This run uses the ASAP7 PDK with modified .lib files. The gates' delay, capacitance and power values were changed, so the results differ from those of the original ASAP7. The other PDK files (.lef, .gds, wire RC) are unchanged.

--- src/rtl/sfq_and_driver.sv ---
// sfq_and_driver
//   Digital-side stimulus/response driver for a toggle-encoded SFQ clocked
//   AND gate. It accepts one (a, b) operand pair per handshake. It emits
//   toggle-encoded pulses on the gate's a, b and clock lines, separated by
//   programmable cycle counts. It then counts gate-output toggles inside a
//   response window and reports the decoded result against the expected AND.
//
// Parameters
//   AB_SEP_CYC  cycles from the sfq_a slot to the sfq_b slot   (1..255)
//   SETUP_CYC   cycles from the sfq_b slot to the sfq_clk toggle (1..255)
//   RESP_CYC    response-window length after sfq_clk            (1..255)
//
// Ports
//   clk, rst            sampling clock; synchronous active-high reset
//   in_valid/in_ready   operand handshake (accept on both high at posedge)
//   in_a, in_b          operands
//   sfq_a/sfq_b/sfq_clk toggle-encoded pulse lines to the gate
//   sfq_out             toggle-encoded gate output (asynchronous to clk)
//   res_valid           one-cycle result strobe
//   res_out/res_exp     decoded gate result / expected in_a & in_b
//   res_err             mismatch, multiple toggles, or a spurious toggle
//   err_sticky          set by any res_err, cleared only by rst
module sfq_and_driver #(
  parameter int unsigned AB_SEP_CYC = 5,
  parameter int unsigned SETUP_CYC  = 8,
  parameter int unsigned RESP_CYC   = 12
) (
  input  logic clk,
  input  logic rst,
  input  logic in_valid,
  output logic in_ready,
  input  logic in_a,
  input  logic in_b,
  output logic sfq_a,
  output logic sfq_b,
  output logic sfq_clk,
  input  logic sfq_out,
  output logic res_valid,
  output logic res_out,
  output logic res_exp,
  output logic res_err,
  output logic err_sticky
);

  localparam logic [7:0] AB_LOAD    = 8'(AB_SEP_CYC);
  localparam logic [7:0] SETUP_LOAD = 8'(SETUP_CYC);
  localparam logic [7:0] RESP_LOAD  = 8'(RESP_CYC);

  typedef enum logic [2:0] {
    IDLE, PULSE_A, GAP_B, GAP_CLK, WINDOW, REPORT
  } state_t;

  state_t     state, state_nx;
  logic [7:0] cnt, cnt_nx;
  logic       a_q, b_q;
  logic       out_q;
  logic [1:0] tog_cnt, tog_cnt_nx;
  logic       spur, spur_nx;

  logic       accept, expired, toggle;
  logic       fire_a, fire_b, fire_clk, finish;
  logic       out_nx, exp_nx, err_nx;

  assign in_ready = (state == IDLE) && !rst;
  assign accept   = in_valid && in_ready;
  assign expired  = (cnt == 8'd1);
  assign toggle   = (sfq_out != out_q);

  // NOTE: every signal gets a default before the case so that no path leaves
  // it unassigned; an unassigned path would infer a latch.
  always_comb begin
    state_nx = state;
    cnt_nx   = cnt;
    fire_a   = 1'b0;
    fire_b   = 1'b0;
    fire_clk = 1'b0;
    finish   = 1'b0;
    case (state)
      IDLE: if (accept) state_nx = PULSE_A;
      PULSE_A: begin
        fire_a   = a_q;
        cnt_nx   = AB_LOAD;
        state_nx = GAP_B;
      end
      GAP_B: begin
        if (expired) begin
          fire_b   = b_q;
          cnt_nx   = SETUP_LOAD;
          state_nx = GAP_CLK;
        end else begin
          cnt_nx = cnt - 8'd1;
        end
      end
      GAP_CLK: begin
        if (expired) begin
          fire_clk = 1'b1;
          cnt_nx   = RESP_LOAD;
          state_nx = WINDOW;
        end else begin
          cnt_nx = cnt - 8'd1;
        end
      end
      WINDOW: begin
        if (expired) begin
          finish   = 1'b1;
          state_nx = REPORT;
        end else begin
          cnt_nx = cnt - 8'd1;
        end
      end
      REPORT:  state_nx = IDLE;
      default: state_nx = IDLE;
    endcase
  end

  // Window toggles saturate at 2: "more than one" is all the report needs.
  // A toggle seen during REPORT belongs to the next report, so it re-arms
  // the spurious flag in the same cycle the old one is cleared.
  always_comb begin
    tog_cnt_nx = tog_cnt;
    if (state == WINDOW) begin
      if (toggle && (tog_cnt != 2'd2)) tog_cnt_nx = tog_cnt + 2'd1;
    end else if (state == REPORT) begin
      tog_cnt_nx = 2'd0;
    end
    spur_nx = ((state == REPORT) ? 1'b0 : spur) | (toggle && (state != WINDOW));
    out_nx  = (tog_cnt_nx == 2'd1);
    exp_nx  = a_q & b_q;
    err_nx  = (out_nx != exp_nx) || (tog_cnt_nx == 2'd2) || spur;
  end

  // NOTE: out_q is deliberately outside the reset branch: it always tracks
  // sfq_out, so the reset edge loads the live level and raises no toggle.
  always_ff @(posedge clk) out_q <= sfq_out;

  // NOTE: state registers use non-blocking assignments so every register
  // samples pre-edge values, independent of statement order.
  always_ff @(posedge clk) begin
    if (rst) begin
      state      <= IDLE;
      cnt        <= 8'd0;
      a_q        <= 1'b0;
      b_q        <= 1'b0;
      sfq_a      <= 1'b0;
      sfq_b      <= 1'b0;
      sfq_clk    <= 1'b0;
      tog_cnt    <= 2'd0;
      spur       <= 1'b0;
      res_valid  <= 1'b0;
      res_out    <= 1'b0;
      res_exp    <= 1'b0;
      res_err    <= 1'b0;
      err_sticky <= 1'b0;
    end else begin
      state     <= state_nx;
      cnt       <= cnt_nx;
      sfq_a     <= sfq_a ^ fire_a;
      sfq_b     <= sfq_b ^ fire_b;
      sfq_clk   <= sfq_clk ^ fire_clk;
      tog_cnt   <= tog_cnt_nx;
      spur      <= spur_nx;
      res_valid <= finish;
      if (accept) begin
        a_q <= in_a;
        b_q <= in_b;
      end
      if (finish) begin
        res_out    <= out_nx;
        res_exp    <= exp_nx;
        res_err    <= err_nx;
        err_sticky <= err_sticky | err_nx;
      end
    end
  end

endmodule

--- config.mk ---
export PLATFORM = asap7
export DESIGN_NAME = sfq_and_driver
export DESIGN_NICKNAME = d
export VERILOG_FILES = /design/src/rtl/sfq_and_driver.sv
export SDC_FILE = /design/constraint.sdc
export NUM_CORES = 1
export LEC_CHECK = 0
export BUFFER_PORTS_ARGS = -buffer_cell BUFx2_ASAP7_75t_R
export CAP_MARGIN = 10
export CORE_ASPECT_RATIO = 1.1
export CORE_MARGIN = 3
export CORE_UTILIZATION = 50
export CORNER = WC
export CTS_BUF_LIST = BUFx8_ASAP7_75t_R
export DETAILED_ROUTE_END_ITERATION = 10
export PLACE_DENSITY = 0.71
export SLEW_MARGIN = 30
export SYNTH_ARGS = -nofsm -noshare
export SYNTH_HDL_FRONTEND = slang
export SYNTH_SLANG_ARGS = --single-unit
export TNS_END_PERCENT = 30
export WC_NLDM_LIB_FILES = /design/modified/asap7sc7p5t_AO_RVT_SS_nldm_211120.lib /design/modified/asap7sc7p5t_INVBUF_RVT_SS_nldm_220122.lib /design/modified/asap7sc7p5t_OA_RVT_SS_nldm_211120.lib /design/modified/asap7sc7p5t_SIMPLE_RVT_SS_nldm_211120.lib /design/modified/asap7sc7p5t_SEQ_RVT_SS_nldm_220123.lib
--- constraint.sdc ---
# times in ps, capacitances in fF
create_clock -name clk -period 1090 [get_ports clk]
set_input_delay 54.5 -clock clk [delete_from_list [all_inputs] [get_ports clk]]
set_output_delay 54.5 -clock clk [all_outputs]
set_load 3 [all_outputs]
--- asap7_excerpts/config.mk ---
# From asap7/config.mk (excerpt)
# The design's config.mk overrides what is set with ?=.
export DONT_USE_CELLS          = *x1p*_ASAP7* *xp*_ASAP7*
export DONT_USE_CELLS          += SDF* ICG*
export IO_PLACER_H             ?= M4
export IO_PLACER_V             ?= M5
export PLACE_DENSITY ?= 0.60
export MIN_ROUTING_LAYER       ?= M2
export MIN_CLK_ROUTING_LAYER   ?= M4
export MAX_ROUTING_LAYER       ?= M7
--- asap7_excerpts/tech.lef ---
# From asap7/lef/asap7_tech_1x_201209.lef (excerpt)
LAYER M2
  TYPE ROUTING ;
  DIRECTION HORIZONTAL ;
  WIDTH 0.018 ;
  PITCH 0.045 0.036 ;
END M2
LAYER M3
  TYPE ROUTING ;
  DIRECTION VERTICAL ;
  PITCH 0.036 ;
  WIDTH 0.018 ;
END M3
LAYER M4
  TYPE ROUTING ;
  DIRECTION HORIZONTAL ;
  PITCH 0.048 ;
  WIDTH 0.024 ;
END M4
LAYER M5
  TYPE ROUTING ;
  DIRECTION VERTICAL ;
  PITCH 0.048 ;
  WIDTH 0.024 ;
END M5
LAYER M6
  TYPE ROUTING ;
  DIRECTION HORIZONTAL ;
  PITCH 0.064 ;
  WIDTH 0.032 ;
END M6
LAYER M7
  TYPE ROUTING ;
  DIRECTION VERTICAL ;
  PITCH 0.064 ;
  WIDTH 0.032 ;
  TYPE ROUTING ;
  DIRECTION VERTICAL ;
END M7
# From asap7/lef/asap7sc7p5t_28_R_1x_220121a.lef (excerpt)
SITE asap7sc7p5t
  CLASS CORE ;
  SIZE 0.054 BY 0.270 ;
END asap7sc7p5t
--- asap7_excerpts/setRC.tcl ---
# From asap7/setRC.tcl (excerpt)
# Resistance in kohm and capacitance in fF, per um of wire. Final timing uses extracted values instead.
set_layer_rc -layer M2 -resistance 4.62311E-02 -capacitance 1.84542E-01
set_layer_rc -layer M3 -resistance 3.63251E-02 -capacitance 1.53955E-01
set_layer_rc -layer M4 -resistance 2.03083E-02 -capacitance 1.89434E-01
set_layer_rc -layer M5 -resistance 1.93005E-02 -capacitance 1.71593E-01
set_layer_rc -layer M6 -resistance 1.18619E-02 -capacitance 1.76146E-01
set_layer_rc -layer M7 -resistance 1.25311E-02 -capacitance 1.47030E-01
set_wire_rc -signal -resistance 3.23151E-02 -capacitance 1.73323E-01
set_wire_rc -clock -resistance 5.13971E-02 -capacitance 1.44549E-01
--- asap7_excerpts/modified/cells.lib ---
/* Modified .lib (not the original ASAP7 values) */
/* Excerpt of the modified library that the flow read. It holds, for a selection of cell families,
   the type with the most instances after synthesis of run 1. Some cells of the worst setup path
   after synthesis of run 1 are included. Delay tables are given for some arcs of that path, cut to
   the rows and columns near its slews and loads. Where several tables fit an arc's edges, the
   slowest sets its delay; tables that set no delay on this path are left out. The other tables are
   samples, cut to their first index points. All files have the units and conditions of the first.
   Other cells, attributes and tables are omitted. */
/* /design/modified/asap7sc7p5t_AO_RVT_SS_nldm_211120.lib (modified) */
library (asap7sc7p5t_AO_RVT_SS_nldm_211120) {
  delay_model : table_lookup;
  capacitive_load_unit (1,ff);
  leakage_power_unit : "1pW";
  time_unit : "1ps";
  voltage_unit : "1V";
  nom_voltage : 0.63;
  lu_table_template (delay_template_7x7_x1) {
    variable_1 : input_net_transition;
    variable_2 : total_output_net_capacitance;
  }
  cell (AO21x1_ASAP7_75t_R) {
    area : 0.08748;
    leakage_power () {
      value : 1946.6;
    }
    pin (Y) {
      direction : output;
      function : "(A1 * A2) + (B)";
      timing () {
        related_pin : "A1";
        timing_sense : positive_unate;
        timing_type : combinational;
        cell_rise (delay_template_7x7_x1) {
          index_1 ("5, 10, 20");
          index_2 ("0.72, 1.44, 2.88");
          values ( \
            "42.4376, 51.468, 68.1056", \
            "44.6093, 53.6451, 70.2802", \
            "48.8095, 57.7863, 74.427" \
          );
        }
      }
    }
    pin (A1) {
      direction : input;
      capacitance : 0.504216;
    }
    pin (A2) {
      direction : input;
      capacitance : 0.517687;
    }
    pin (B) {
      direction : input;
      capacitance : 0.518558;
    }
  }
}
/* /design/modified/asap7sc7p5t_INVBUF_RVT_SS_nldm_220122.lib (modified) */
library (asap7sc7p5t_INVBUF_RVT_SS_nldm_211120) {
  lu_table_template (delay_template_7x7_x1) {
    variable_1 : input_net_transition;
    variable_2 : total_output_net_capacitance;
  }
  power_lut_template (power_template_7x7_x1) {
    variable_1 : input_transition_time;
    variable_2 : total_output_net_capacitance;
  }
  cell (BUFx2_ASAP7_75t_R) {
    area : 0.0729;
    leakage_power () {
      value : 1376.71;
    }
    pin (Y) {
      direction : output;
      function : "A";
    }
    pin (A) {
      direction : input;
      capacitance : 0.501435;
    }
  }
  cell (BUFx6f_ASAP7_75t_R) {
    area : 0.1458;
    pin (Y) {
      direction : output;
      function : "A";
      timing () {
        related_pin : "A";
        timing_sense : positive_unate;
        timing_type : combinational;
        cell_rise (delay_template_7x7_x1) {
          index_1 ("40, 80");
          index_2 ("2.88, 5.76, 11.52");
          values ( \
            "41.5027, 46.2427, 54.8274", \
            "53.2933, 58.2803, 66.9869" \
          );
        }
      }
    }
    pin (A) {
      direction : input;
      capacitance : 1.10805;
    }
  }
  cell (INVx1_ASAP7_75t_R) {
    area : 0.04374;
    leakage_power () {
      value : 777.874;
    }
    pin (Y) {
      direction : output;
      function : "!A";
      timing () {
        related_pin : "A";
        timing_sense : negative_unate;
        timing_type : combinational;
        cell_rise (delay_template_7x7_x1) {
          index_1 ("5, 10");
          index_2 ("0.72, 1.44");
          values ( \
            "18.5804, 27.3456", \
            "21.8893, 30.7149" \
          );
        }
      }
      internal_power () {
        related_pin : "A";
        rise_power (power_template_7x7_x1) {
          index_1 ("5, 10, 20");
          index_2 ("0.72, 1.44, 2.88");
          values ( \
            "0.116013, 0.117804, 0.119077", \
            "0.112696, 0.115249, 0.11675", \
            "0.108896, 0.110661, 0.112542" \
          );
        }
      }
    }
    pin (A) {
      direction : input;
      capacitance : 0.561403;
    }
  }
}
/* /design/modified/asap7sc7p5t_OA_RVT_SS_nldm_211120.lib (modified) */
library (asap7sc7p5t_OA_RVT_SS_nldm_211120) {
  lu_table_template (delay_template_7x7_x1) {
    variable_1 : input_net_transition;
    variable_2 : total_output_net_capacitance;
  }
  cell (OA211x2_ASAP7_75t_R) {
    area : 0.11664;
    pin (Y) {
      direction : output;
      function : "(A1 * B * C) + (A2 * B * C)";
      timing () {
        related_pin : "B";
        timing_sense : positive_unate;
        timing_type : combinational;
        when : "(A1 * !A2 * C)";
        cell_rise (delay_template_7x7_x1) {
          index_1 ("20, 40, 80");
          index_2 ("1.44, 2.88");
          values ( \
            "80.2258, 92.4104", \
            "89.9188, 102.066", \
            "106.476, 118.788" \
          );
        }
      }
    }
    pin (A1) {
      direction : input;
      capacitance : 0.420842;
    }
    pin (A2) {
      direction : input;
      capacitance : 0.447705;
    }
    pin (B) {
      direction : input;
      capacitance : 0.339396;
    }
    pin (C) {
      direction : input;
      capacitance : 0.348895;
    }
  }
  cell (OA21x2_ASAP7_75t_R) {
    area : 0.10206;
    leakage_power () {
      value : 3493.95;
    }
    pin (Y) {
      direction : output;
      function : "(A1 * B) + (A2 * B)";
      timing () {
        related_pin : "B";
        timing_sense : positive_unate;
        timing_type : combinational;
        when : "(A1 * !A2)";
        cell_fall (delay_template_7x7_x1) {
          index_1 ("40, 80, 160");
          index_2 ("2.88, 5.76");
          values ( \
            "78.2631, 92.908", \
            "97.8683, 112.798", \
            "123.824, 139.693" \
          );
        }
      }
    }
    pin (A1) {
      direction : input;
      capacitance : 0.477095;
    }
    pin (A2) {
      direction : input;
      capacitance : 0.504919;
    }
    pin (B) {
      direction : input;
      capacitance : 0.494395;
    }
  }
}
/* /design/modified/asap7sc7p5t_SIMPLE_RVT_SS_nldm_211120.lib (modified) */
library (asap7sc7p5t_SIMPLE_RVT_SS_nldm_211120) {
  lu_table_template (delay_template_7x7_x1) {
    variable_1 : input_net_transition;
    variable_2 : total_output_net_capacitance;
  }
  power_lut_template (power_template_7x7_x1) {
    variable_1 : input_transition_time;
    variable_2 : total_output_net_capacitance;
  }
  cell (AND2x2_ASAP7_75t_R) {
    area : 0.08748;
    leakage_power () {
      value : 3229.6;
    }
    pin (Y) {
      direction : output;
      function : "(A * B)";
      timing () {
        related_pin : "A";
        timing_sense : positive_unate;
        timing_type : combinational;
        cell_rise (delay_template_7x7_x1) {
          index_1 ("5, 10");
          index_2 ("1.44, 2.88");
          values ( \
            "32.0147, 38.434", \
            "33.628, 40.0441" \
          );
        }
      }
      internal_power () {
        related_pin : "B";
        rise_power (power_template_7x7_x1) {
          index_1 ("5, 10, 20");
          index_2 ("1.44, 2.88, 5.76");
          values ( \
            "0.106913, 0.111571, 0.115709", \
            "0.105605, 0.109955, 0.114206", \
            "0.102871, 0.1069, 0.110913" \
          );
        }
      }
    }
    pin (A) {
      direction : input;
      capacitance : 0.349047;
    }
    pin (B) {
      direction : input;
      capacitance : 0.382503;
    }
  }
  cell (NAND2x1_ASAP7_75t_R) {
    area : 0.08748;
    leakage_power () {
      value : 1183.08;
    }
    pin (Y) {
      direction : output;
      function : "(!A) + (!B)";
    }
    pin (A) {
      direction : input;
      capacitance : 0.749168;
    }
    pin (B) {
      direction : input;
      capacitance : 0.7488;
    }
  }
  cell (NAND2x2_ASAP7_75t_R) {
    area : 0.1458;
    pin (Y) {
      direction : output;
      function : "(!A) + (!B)";
      timing () {
        related_pin : "B";
        timing_sense : negative_unate;
        timing_type : combinational;
        cell_rise (delay_template_7x7_x1) {
          index_1 ("80, 160");
          index_2 ("2.88, 5.76, 11.52");
          values ( \
            "71.4981, 95.6518, 132.266", \
            "96.5655, 129.788, 179.982" \
          );
        }
      }
    }
    pin (A) {
      direction : input;
      capacitance : 1.45089;
    }
    pin (B) {
      direction : input;
      capacitance : 1.54787;
    }
  }
  cell (NOR2x1_ASAP7_75t_R) {
    area : 0.08748;
    leakage_power () {
      value : 1852.97;
    }
    pin (Y) {
      direction : output;
      function : "(!A * !B)";
      timing () {
        related_pin : "A";
        timing_sense : negative_unate;
        timing_type : combinational;
        cell_rise (delay_template_7x7_x1) {
          index_1 ("5, 10");
          index_2 ("0.72, 1.44, 2.88");
          values ( \
            "21.6143, 28.8219, 43.0799", \
            "24.144, 31.4052, 45.7217" \
          );
        }
      }
    }
    pin (A) {
      direction : input;
      capacitance : 0.911999;
    }
    pin (B) {
      direction : input;
      capacitance : 0.926984;
    }
  }
  cell (OR3x1_ASAP7_75t_R) {
    area : 0.08748;
    leakage_power () {
      value : 1406.04;
    }
    pin (Y) {
      direction : output;
      function : "(A) + (B) + (C)";
      timing () {
        related_pin : "A";
        timing_sense : positive_unate;
        timing_type : combinational;
        cell_rise (delay_template_7x7_x1) {
          index_1 ("5, 10");
          index_2 ("0.72, 1.44, 2.88");
          values ( \
            "25.7961, 32.3311, 44.8537", \
            "28.1346, 34.7018, 47.2834" \
          );
        }
      }
    }
    pin (A) {
      direction : input;
      capacitance : 0.46131;
    }
    pin (B) {
      direction : input;
      capacitance : 0.429159;
    }
    pin (C) {
      direction : input;
      capacitance : 0.429596;
    }
  }
  cell (XNOR2x2_ASAP7_75t_R) {
    area : 0.16038;
    leakage_power () {
      value : 4395.15;
    }
    pin (Y) {
      direction : output;
      function : "(A * B) + (!A * !B)";
      timing () {
        related_pin : "B";
        timing_sense : negative_unate;
        timing_type : combinational;
        when : "!A";
        cell_fall (delay_template_7x7_x1) {
          index_1 ("80, 160");
          index_2 ("1.44, 2.88, 5.76, 11.52");
          values ( \
            "105.712, 114.242, 128.063, 151.78", \
            "123.597, 132.132, 145.902, 169.478" \
          );
        }
      }
    }
    pin (A) {
      direction : input;
      capacitance : 0.811972;
    }
    pin (B) {
      direction : input;
      capacitance : 0.772912;
    }
  }
}
/* /design/modified/asap7sc7p5t_SEQ_RVT_SS_nldm_220123.lib (modified) */
library (asap7sc7p5t_SEQ_RVT_SS_nldm_220123) {
  lu_table_template (delay_template_7x7) {
    variable_1 : input_net_transition;
    variable_2 : total_output_net_capacitance;
  }
  power_lut_template (passive_power_template_7x1) {
    variable_1 : input_transition_time;
  }
  cell (DFFHQNx1_ASAP7_75t_R) {
    area : 0.2916;
    leakage_power () {
      value : 2109.32;
    }
    pin (QN) {
      direction : output;
      function : "IQN";
      timing () {
        related_pin : "CLK";
        timing_sense : non_unate;
        timing_type : rising_edge;
        cell_fall (delay_template_7x7) {
          index_1 ("5, 10");
          index_2 ("1.44, 2.88, 5.76, 11.52");
          values ( \
            "124.375, 145.43, 176.084, 226.314", \
            "127.287, 148.363, 179.026, 229.248" \
          );
        }
      }
    }
    pin (CLK) {
      direction : input;
      capacitance : 0.37071;
      internal_power () {
        when : "(!D * !QN)";
        fall_power (passive_power_template_7x1) {
          index_1 ("5, 10");
          values ( \
            "0.52351, 0.521071" \
          );
        }
      }
    }
    pin (D) {
      direction : input;
      capacitance : 0.435523;
    }
    ff (IQN,IQNN) {
      clocked_on : "CLK";
      next_state : "!D";
    }
  }
}
(results with the modified .lib)
# --- Use of the excerpt's cells after synthesis of run 1 ---
synth_cell_usage:
  columns: ["cell", "count", "total_area_um2"]
  rows:
  - ["DFFHQNx1", 25, 7.290]
  - ["INVx1", 23, 1.006]
  - ["AND2x2", 14, 1.225]
  - ["BUFx2", 11, 0.802]
  - ["OR3x1", 9, 0.787]
  - ["NOR2x1", 8, 0.700]
  - ["XNOR2x2", 6, 0.962]
  - ["OA21x2", 6, 0.612]
  - ["AO21x1", 6, 0.525]
  - ["NAND2x1", 5, 0.437]
  - ["OA211x2", 4, 0.467]
  - ["BUFx6f", 2, 0.292]
  - ["NAND2x2", 1, 0.146]
  - ["types not in the excerpt (15)", 43, 5.278]
  - ["all cells", 163, 20.529]

# --- Worst setup path after synthesis of run 1, arc by arc ---
# No wires, ideal clock.
synth_launch:
  path_type: "flip-flop to flip-flop"
  launch_clk_at_ps: 0.0
synth_path_arcs:
  columns: ["cell", "arc", "edges", "in_slew_ps", "fanout", "load_fF", "arc_delay_ps"]
  rows:
  - ["DFFHQNx1", "CLK to QN", "rise to fall", 0.0, 9, 4.87, 163.6]
  - ["NAND2x2", "B to Y", "fall to rise", 118.1, 5, 2.93, 83.9]
  - ["XNOR2x2", "B to Y", "rise to fall", 97.6, 6, 3.17, 119.5]
  - ["OA21x2", "B to Y", "fall to fall", 44.1, 5, 3.57, 83.8]
  - ["NAND3x1", "B to Y", "fall to rise", 55.5, 1, 0.34, 55.9]
  - ["OA211x2", "B to Y", "rise to rise", 70.8, 1, 1.11, 99.9]
  - ["BUFx6f", "A to Y", "rise to rise", 41.6, 1, 0.44, 37.9]
synth_capture:
  t_arrival_ps: 644.6
  required_time_ps: 1045.4
  path_slack_ps: 400.7

(results with the modified .lib)
==> results of run 1 <==
==> final timing paths <==
| path | start | end | slack [ps] |
|---|---|---|---|
| worst min register to register | res_err | res_err | 156 |
| worst max-delay path | state[1] | cnt[0] | 379 |
| worst min-delay path | sfq_out | out_q | 10 |
| worst max register to register | state[1] | cnt[0] | 379 |
==> critical path, delay by kind of cell, from the launching register on <==
| family | cells | cell delay (ps) |
|---|---|---|
| AO/OA/AOI/OAI | 1 | 98 |
| buffers and inverters | 1 | 118 |
| flip-flops | 1 | 190 |
| AND/OR/NAND/NOR | 3 | 272 |
==> per-layer routing <==
layer | part of all wire [%] | wire length (µm) | GRT usage (%) | vias up
M1 | - | - | - | 575
M2 | 40 | 142 | 5.71 | 716
M3 | 47 | 168 | 5.26 | 53
M4 | 10 | 36 | 1.68 | 11
M5 | 2.0 | 7 | 0.755 | 0
M6 | 0 | 0 | 0 | 0
M7 | 0 | 0 | 0 | -
==> cell usage after synthesis, drive strengths merged <==
master / number / area, µm²
OA31: 2 / 0.437
OR3: 9 / 0.787
AND2: 14 / 1.22
BUF: 13 / 1.09
AO21: 6 / 0.525
AO32: 4 / 0.467
OR4: 2 / 0.204
OA211: 4 / 0.467
AOI211: 3 / 0.525
OAI21: 2 / 0.233
XOR2: 1 / 0.160
AND3: 9 / 0.787
AO22: 1 / 0.131
AOI21: 2 / 0.233
AOI221: 2 / 0.408
NAND3: 2 / 0.321
DFFHQN: 25 / 7.29
AND5: 4 / 0.467
OA21: 6 / 0.612
OR5: 1 / 0.117
NOR2: 8 / 0.700
XNOR2: 6 / 0.962
INV: 23 / 1.01
NAND2: 6 / 0.583
AND4: 6 / 0.612
OR2: 2 / 0.175
==> stage by stage <==
stage	hold slack (ps)	setup WS, ps	power, W	cell area, µm²	std cells
after CTS	9.07	387	0.0000551	22.7	220
after global placement	69.9	395	0.0000424	21.9	213
after detailed placement	70.9	391	0.0000426	22.1	215
final	9.90	379	0.0000551	22.7	220
after floorplan	28.7	401	0.0000418	20.5	163
after global routing	8.56	359	0.0000563	22.7	220
==> kinds of logic after synthesis <==
kind of cell              after synthesis
buffers and inverters                  36
AOI/OAI and AO/OA                      32
and+or+nand+nor                        63
xor gates and xnor gates                7
DFF                                    25
==> layout make-up <==
| class | instances | area (µm²) |
|---|---|---|
| clock inverter | 1 | 0.0437 |
| inverter | 23 | 1.01 |
| timing repair buffer | 18 | 1.33 |
| sequential | 25 | 7.29 |
| tap | 48 | 1.40 |
| multi-input combinational | 102 | 11.1 |
| fill | 216 | 16.5 |
| clock buffer | 3 | 0.525 |
==> report_power, final <==
group	internal [W]	switching [W]
clock	0.00000741	0.00000584
sequential	0.0000277	0.00000194
combinational	0.00000632	0.00000557
==> timing repair <==
item,in CTS,in global routing
setup endpoints to repair,0,0
hold endpoints to repair,1,0
hold buffers,1,0
==> impl_metrics.tcl, run 1 <==
set metrics [dict create \
    hpwl_um 276 \
    drc_errors 0 \
    largest_reg_flops 8 \
    gp_congestion 0.503 \
    final_cell_mix "DFFHQNx1 (25), INVx1 (24), BUFx2 (17)" \
    post-route-min-period_ps 711 \
    synth_cells 163 \
    worstRegToRegCells 5 \
    max_cap_viol_count 0 \
    die_x_um 12.1 \
    synth_cell_types 28 \
    die-height_um 12.7 \
    ys_seq_elements 25 \
    min_path_type "in -> reg" \
    p_leak_nw 297 \
    clk_latency_ps 83 \
    cts_tree "built" \
    cp_common_cell "NAND2x1" \
    rsz0062_at_grt "false" \
    p_per_area_mw_per_mm2 2420 \
    peakVddDrop_mv 0.548 \
    num_vias 1355 \
    cts.path.max_buffers 2 \
    largest_register "cnt" \
    synth_compound_area_share_pct 19.7 \
    final.setup.tns_ps 0 \
    synth_simple_gate_area_share_pct 29.1 \
    ctsRootBufferMaster "BUFx8" \
    drv_slew 0 \
    critPathRequiredTime_ps 1143 \
    diodes 0 \
    syn_nets 169 \
    wl_per_cell_um 1.61 \
    path_class "reg -> reg" \
    numCtsBuffers 3 \
    hold_depth 2 \
    synthAdderAreaFrac_pct 0 \
    skew_ps 3.67 \
    cp-end-kind "flop" \
    hold_violations 0 \
    slew_headroom_pct 46.5 \
    worst_pin_slew_ps 171 \
    initial_core_util_pct 52.4 \
    clock-sinks 25 \
    finalSetupViolations 0 \
    layout-drive-gt1-share_pct 33.1 \
    yosysSeqAreaShare_pct 35.5 \
    yosys.area_share.xor_xnor_pct 5.47 \
    startpoint_type "flop" \
    grt_usage_pct 2.75 \
    critPathMaxFanout 9 \
    dr.pass1.iters 2 \
    grt-ovfl-total 0 \
    critical-path-max-stage-delay_ps 190 \
    utilization_pct 58.0 \
    max_clock_freq_ghz 1.41 \
    drt_iter0_markers 14 \
    rows 24 \
    run_status "complete, no violations" \
    crit_slowest_cell "DFFHQNx1" \
    port_buffers 14 \
    clkTransAtPathRegs_ps 31 \
    synth_comb_area_leader "simple AND/OR/NAND/NOR gates" \
    vias_per_cell 6.16 \
    syn_area_per_cell_um2 0.126 \
    final_common_cell "DFFHQNx1" \
    routed_wl_um 355 \
    antenna_left 0 \
    cts_max_level 1 \
    grt_pass1_wl_um 577 \
    area_growth_pct 10.7 \
    cts_resized 0 \
    grt_pass1_vias 1253 \
    crit_chain "INVx1 -> NAND2x1 -> NAND2x1 -> NAND3x1 -> OA211x2" \
    top_regs "cnt: 8 flops, state: 3 flops, tog_cnt: 2 flops" \
    grt_max_degree 15 \
    synth_warnings 1 \
    worstPathArrival_ps 763 \
    syn-cell-area_um2 20.5 \
    cts_setup_buffers 0 \
    io_pins 15 \
    die-area_um2 154 \
    layout.nets 179 \
    period_share_pct 65.2 \
    core_area_um2 39.2 \
]
Note: power is estimated with default switching activity, not from simulation.
==> run 2, diff against run 1 <==
- clock period: 1090 -> 690 ps (I/O delays scaled with it)
(results with the modified .lib)
==> impl_metrics.tcl, run 2 (synthesis results as in run 1) <==
set metrics [dict create \
    power_frac_clock_pct 24.0 \
    startpoint_type "flop" \
    pwr-share-seq_pct 53.0 \
    numCtsBuffers 3 \
    top_regs "cnt: 8 flops, state: 3 flops, tog_cnt: 2 flops" \
    initial_core_util_pct 52.4 \
    dr.pass1.iters 2 \
    final_cell_mix "DFFHQNx1 (25), INVx1 (24), BUFx2 (24)" \
    utilization_pct 59.1 \
    skew_ps 2.83 \
    cts_resized 0 \
    cp-end-kind "flop" \
    grt_pass1_vias 1306 \
    num_vias 1381 \
    rows 24 \
    power_w 0.0000878 \
    clk_latency_ps 83 \
    cts_max_level 1 \
    wl_per_cell_um 1.62 \
    layout.nets 185 \
    io_pins 15 \
    worstPathArrival_ps 698 \
    p_per_area_mw_per_mm2 3790 \
    drv_slew 0 \
    top_layer "M5" \
    crit_chain "NAND2x2 -> XNOR2x2 -> OA21x2 -> NAND3x1 -> OA211x2" \
    cts_tree "built" \
    hpwl_um 285 \
    finalSetupViolations 0 \
    clkTransAtPathRegs_ps 30 \
    die-area_um2 154 \
    peakVddDrop_mv 0.822 \
    cts.path.max_buffers 2 \
    vias_per_cell 6.11 \
    p_leak_nw 301 \
    ctsRootBufferMaster "BUFx8" \
    critPathMaxFanout 6 \
    gp_congestion 0.492 \
    route.m4.wl_um 44 \
    run_status "finished with violations" \
    r2r-start "state[1]" \
    grt-ovfl-total 0 \
    routed_wl_um 365 \
    grt_max_degree 15 \
    hold_slack_ps -0.715 \
    violations "hold timing" \
    grt_usage_pct 2.91 \
    hold_violations 1 \
    wl_m2_um 137 \
    clock-sinks 25 \
    antenna_left 0 \
    worst_pin_slew_ps 142 \
    period_share_pct 94.1 \
    crit_slowest_cell "DFFHQNx1" \
    port_buffers 14 \
    placedCellCount 219 \
    die_x_um 12.1 \
    critical-path-max-stage-delay_ps 166 \
    critPathRequiredTime_ps 739 \
    largest_reg_flops 8 \
    power.switching_w 0.0000216 \
    max_cap_viol_count 0 \
    instances_no_fill 226 \
    grt_pass1_wl_um 608 \
    max_clock_freq_ghz 1.54 \
    min_path_type "in -> reg" \
    switching_share_pct 24.5 \
    layout-drive-gt1-share_pct 35.4 \
    cts_setup_buffers 0 \
    drc_errors 0 \
    final_area_um2 23.2 \
    p_comb_share_pct 22.9 \
    slew_headroom_pct 55.7 \
    setup.worst_path.start "state[1]" \
    drt_iter0_markers 37 \
    rsz0062_at_grt "false" \
    core_area_um2 39.2 \
    p_int_w 0.0000660 \
    largest_register "cnt" \
    post-route-min-period_ps 649 \
    final.setup.tns_ps 0 \
    dr_wl_m3_um 178 \
    path_class "reg -> reg" \
    diodes 0 \
    place_area_um2 22.4 \
    die-height_um 12.7 \
    area_growth_pct 12.8 \
    final_common_cell "DFFHQNx1" \
    min_from "in_b" \
]
==> run 2: changes by cell type in the layout (fill, tap and decap cells not counted) <==
cell | previous run | this run
BUFx3 | 1 | 0
BUFx2 | 17 | 24
==> run 2: cell type report <==
type | instances | area, µm²
clock buffers | 3 | 0.525
clock inverters | 1 | 0.0437
fillers | 226 | 16.0
inverters | 23 | 1.01
multi-input cells | 102 | 11.1
flip-flops and latches | 25 | 7.29
well taps | 48 | 1.40
repair buffers | 24 | 1.75
==> run 2: layer usage <==
layer  up-vias  track usage [%]
M7           -                0
M6           0                0
M5           0            0.625
M4           8             1.68
M3          70             5.79
M2         716             6.01
M1         587                -
==> run 2: final timing paths <==
| path | end | slack (ps) | cells after the start |
|---|---|---|---|
| worst min-delay path | b_q | -0.7 | 2 |
| worst max register to register | cnt[0] | 41 | 5 |
| worst min register to register | res_err | 153 | 2 |
| worst max-delay path | cnt[0] | 41 | 5 |
==> run 2: power by group through the flow <==
stage / registers [W] / logic [W] / clock network (W)
CTS: 0.0000466 / 0.0000202 / 0.0000212
floorplan: 0.0000477 / 0.0000182 / 0
finish: 0.0000466 / 0.0000201 / 0.0000211
global placement: 0.0000479 / 0.0000195 / 0
global route: 0.0000468 / 0.0000212 / 0.0000222
detailed placement: 0.0000481 / 0.0000198 / 0
==> run 2: what timing repair did <==
action | 4_1_cts | 5_1_grt
endpoints found under the hold margin | 2 | 0
hold buffers | 3 | 0
setup endpoints to repair | 0 | 0
==> run 2: worst max-delay path, delay by kind of cell, from the launching register on <==
kind	cells	cell delay, ps
flops	1	166
compound gates	2	187
xor+xnor	1	121
simple gates	2	141
==> run 2: metrics by stage <==
| stage | setup slack, ps | hold WS [ps] |
|---|---|---|
| global route | 26.8 | 0.342 |
| finish | 41.0 | -0.715 |
| global placement | 59.0 | 49.9 |
| floorplan | 0.738 | 8.70 |
| CTS | 43.0 | 0.628 |
| detailed placement | 48.8 | 50.6 |
==> run 3, diff against run 2 <==
- CTS_CLUSTER_DIAMETER: default -> 30
- PLACE_DENSITY: 0.71 -> 0.82
(results with the modified .lib)
==> impl_metrics.tcl, run 3 (synthesis results as in run 1) <==
set metrics [dict create \
    slew_headroom_pct 56.7 \
    cp-end-kind "flop" \
    antenna_left 0 \
    cts_resized 0 \
    layout-drive-gt1-share_pct 35.8 \
    grt_usage_pct 2.88 \
    path_class "reg -> reg" \
    cts_max_level 1 \
    ctsRootBufferMaster "BUFx8" \
    critPathMaxFanout 6 \
    clkTransAtPathRegs_ps 29 \
    finalSetupViolations 0 \
    postCtsHoldBufs 3 \
    die-area_um2 154 \
    io_pins 15 \
    largest_register "cnt" \
    vias_per_cell 6.26 \
    gp_congestion 0.506 \
    cts_tree "built" \
    utilization_pct 59.3 \
    post-route-min-period_ps 655 \
    final.setup.tns_ps 0 \
    critPathRequiredTime_ps 740 \
    clk_latency_ps 83 \
    worstPathArrival_ps 705 \
    largest_reg_flops 8 \
    final_cell_mix "DFFHQNx1 (25), BUFx2 (25), INVx1 (24)" \
    cts.path.max_buffers 2 \
    top_regs "cnt: 8 flops, state: 3 flops, tog_cnt: 2 flops" \
    hpwl_um 286 \
    period_share_pct 94.9 \
    startpoint_type "flop" \
    port_buffers 14 \
    numCtsBuffers 3 \
    max_cap_viol_count 0 \
    p_leak_nw 302 \
    grt_pass1_wl_um 599 \
    hold_violations 0 \
    worst_pin_slew_ps 139 \
    rows 24 \
    initial_core_util_pct 52.4 \
    area_growth_pct 13.1 \
    max_clock_freq_ghz 1.53 \
    run_status "complete, no violations" \
    num_vias 1422 \
    dr.pass1.iters 2 \
    clock-sinks 25 \
    peakVddDrop_mv 0.905 \
    routed_wl_um 367 \
    rsz0062_at_grt "false" \
    diodes 0 \
    grt_pass1_vias 1318 \
    p_per_area_mw_per_mm2 3770 \
    grt-ovfl-total 0 \
    power_w 0.0000876 \
    die_x_um 12.1 \
    cts_setup_buffers 0 \
    core_area_um2 39.2 \
    wl_per_cell_um 1.62 \
    drv_slew 0 \
    skew_ps 3.15 \
    grt_max_degree 15 \
    die-height_um 12.7 \
    drt_iter0_markers 52 \
    drc_errors 0 \
    layout.nets 186 \
    min_path_type "in -> reg" \
]
[run 3: power breakdown]
group / internal, W / switching (W)
Clock: 0.0000117 / 0.00000916
Sequential: 0.0000437 / 0.00000276
Combinational: 0.0000106 / 0.00000932
Total: 0.0000661 / 0.0000212
[run 3: stage by stage]
stage	cells	instance area [µm²]	setup WS (ps)	hold WS [ps]
global route	227	23.2	19.3	19.2
finish	227	23.2	35.1	13.8
detailed placement	219	22.4	38.6	50.0
floorplan	163	20.5	0.738	8.70
global placement	219	22.4	60.2	49.9
CTS	226	23.2	36.8	0.702
[run 3: worst paths after layout]
check,start,endpoint,slack [ps],cells after the start
max,state[1],cnt[0],35,5
max reg2reg,state[1],cnt[0],35,5
min reg2reg,res_err,res_err,155,2
min,rst,tog_cnt[1],14,2
[run 3: critical path: stages (launching register included)]
cell and delay, ps:
DFFHQNx1 164, NAND2x2 80, XNOR2x2 121, OA21x2 89, NAND3x1 66, OA211x2 101
[run 3: metal layers]
metal  vias to the layer above  GRT usage [%]  wire [µm]
M1                         589              -          -
M3                          62           5.81        188
M6                           0              0          0
M4                          10           1.73         40
M2                         761           5.60        128
M7                           -              0          0
M5                           0          0.834         10
[run 3: area by class of cell]
cell class / instances / area [µm²]
Clock buffer: 3 / 0.525
Clock inverter: 1 / 0.0437
Fill cell: 201 / 16.0
Inverter: 23 / 1.01
Multi-Input combinational cell: 102 / 11.1
Sequential cell: 25 / 7.29
Tap cell: 48 / 1.40
Timing Repair Buffer: 25 / 1.82
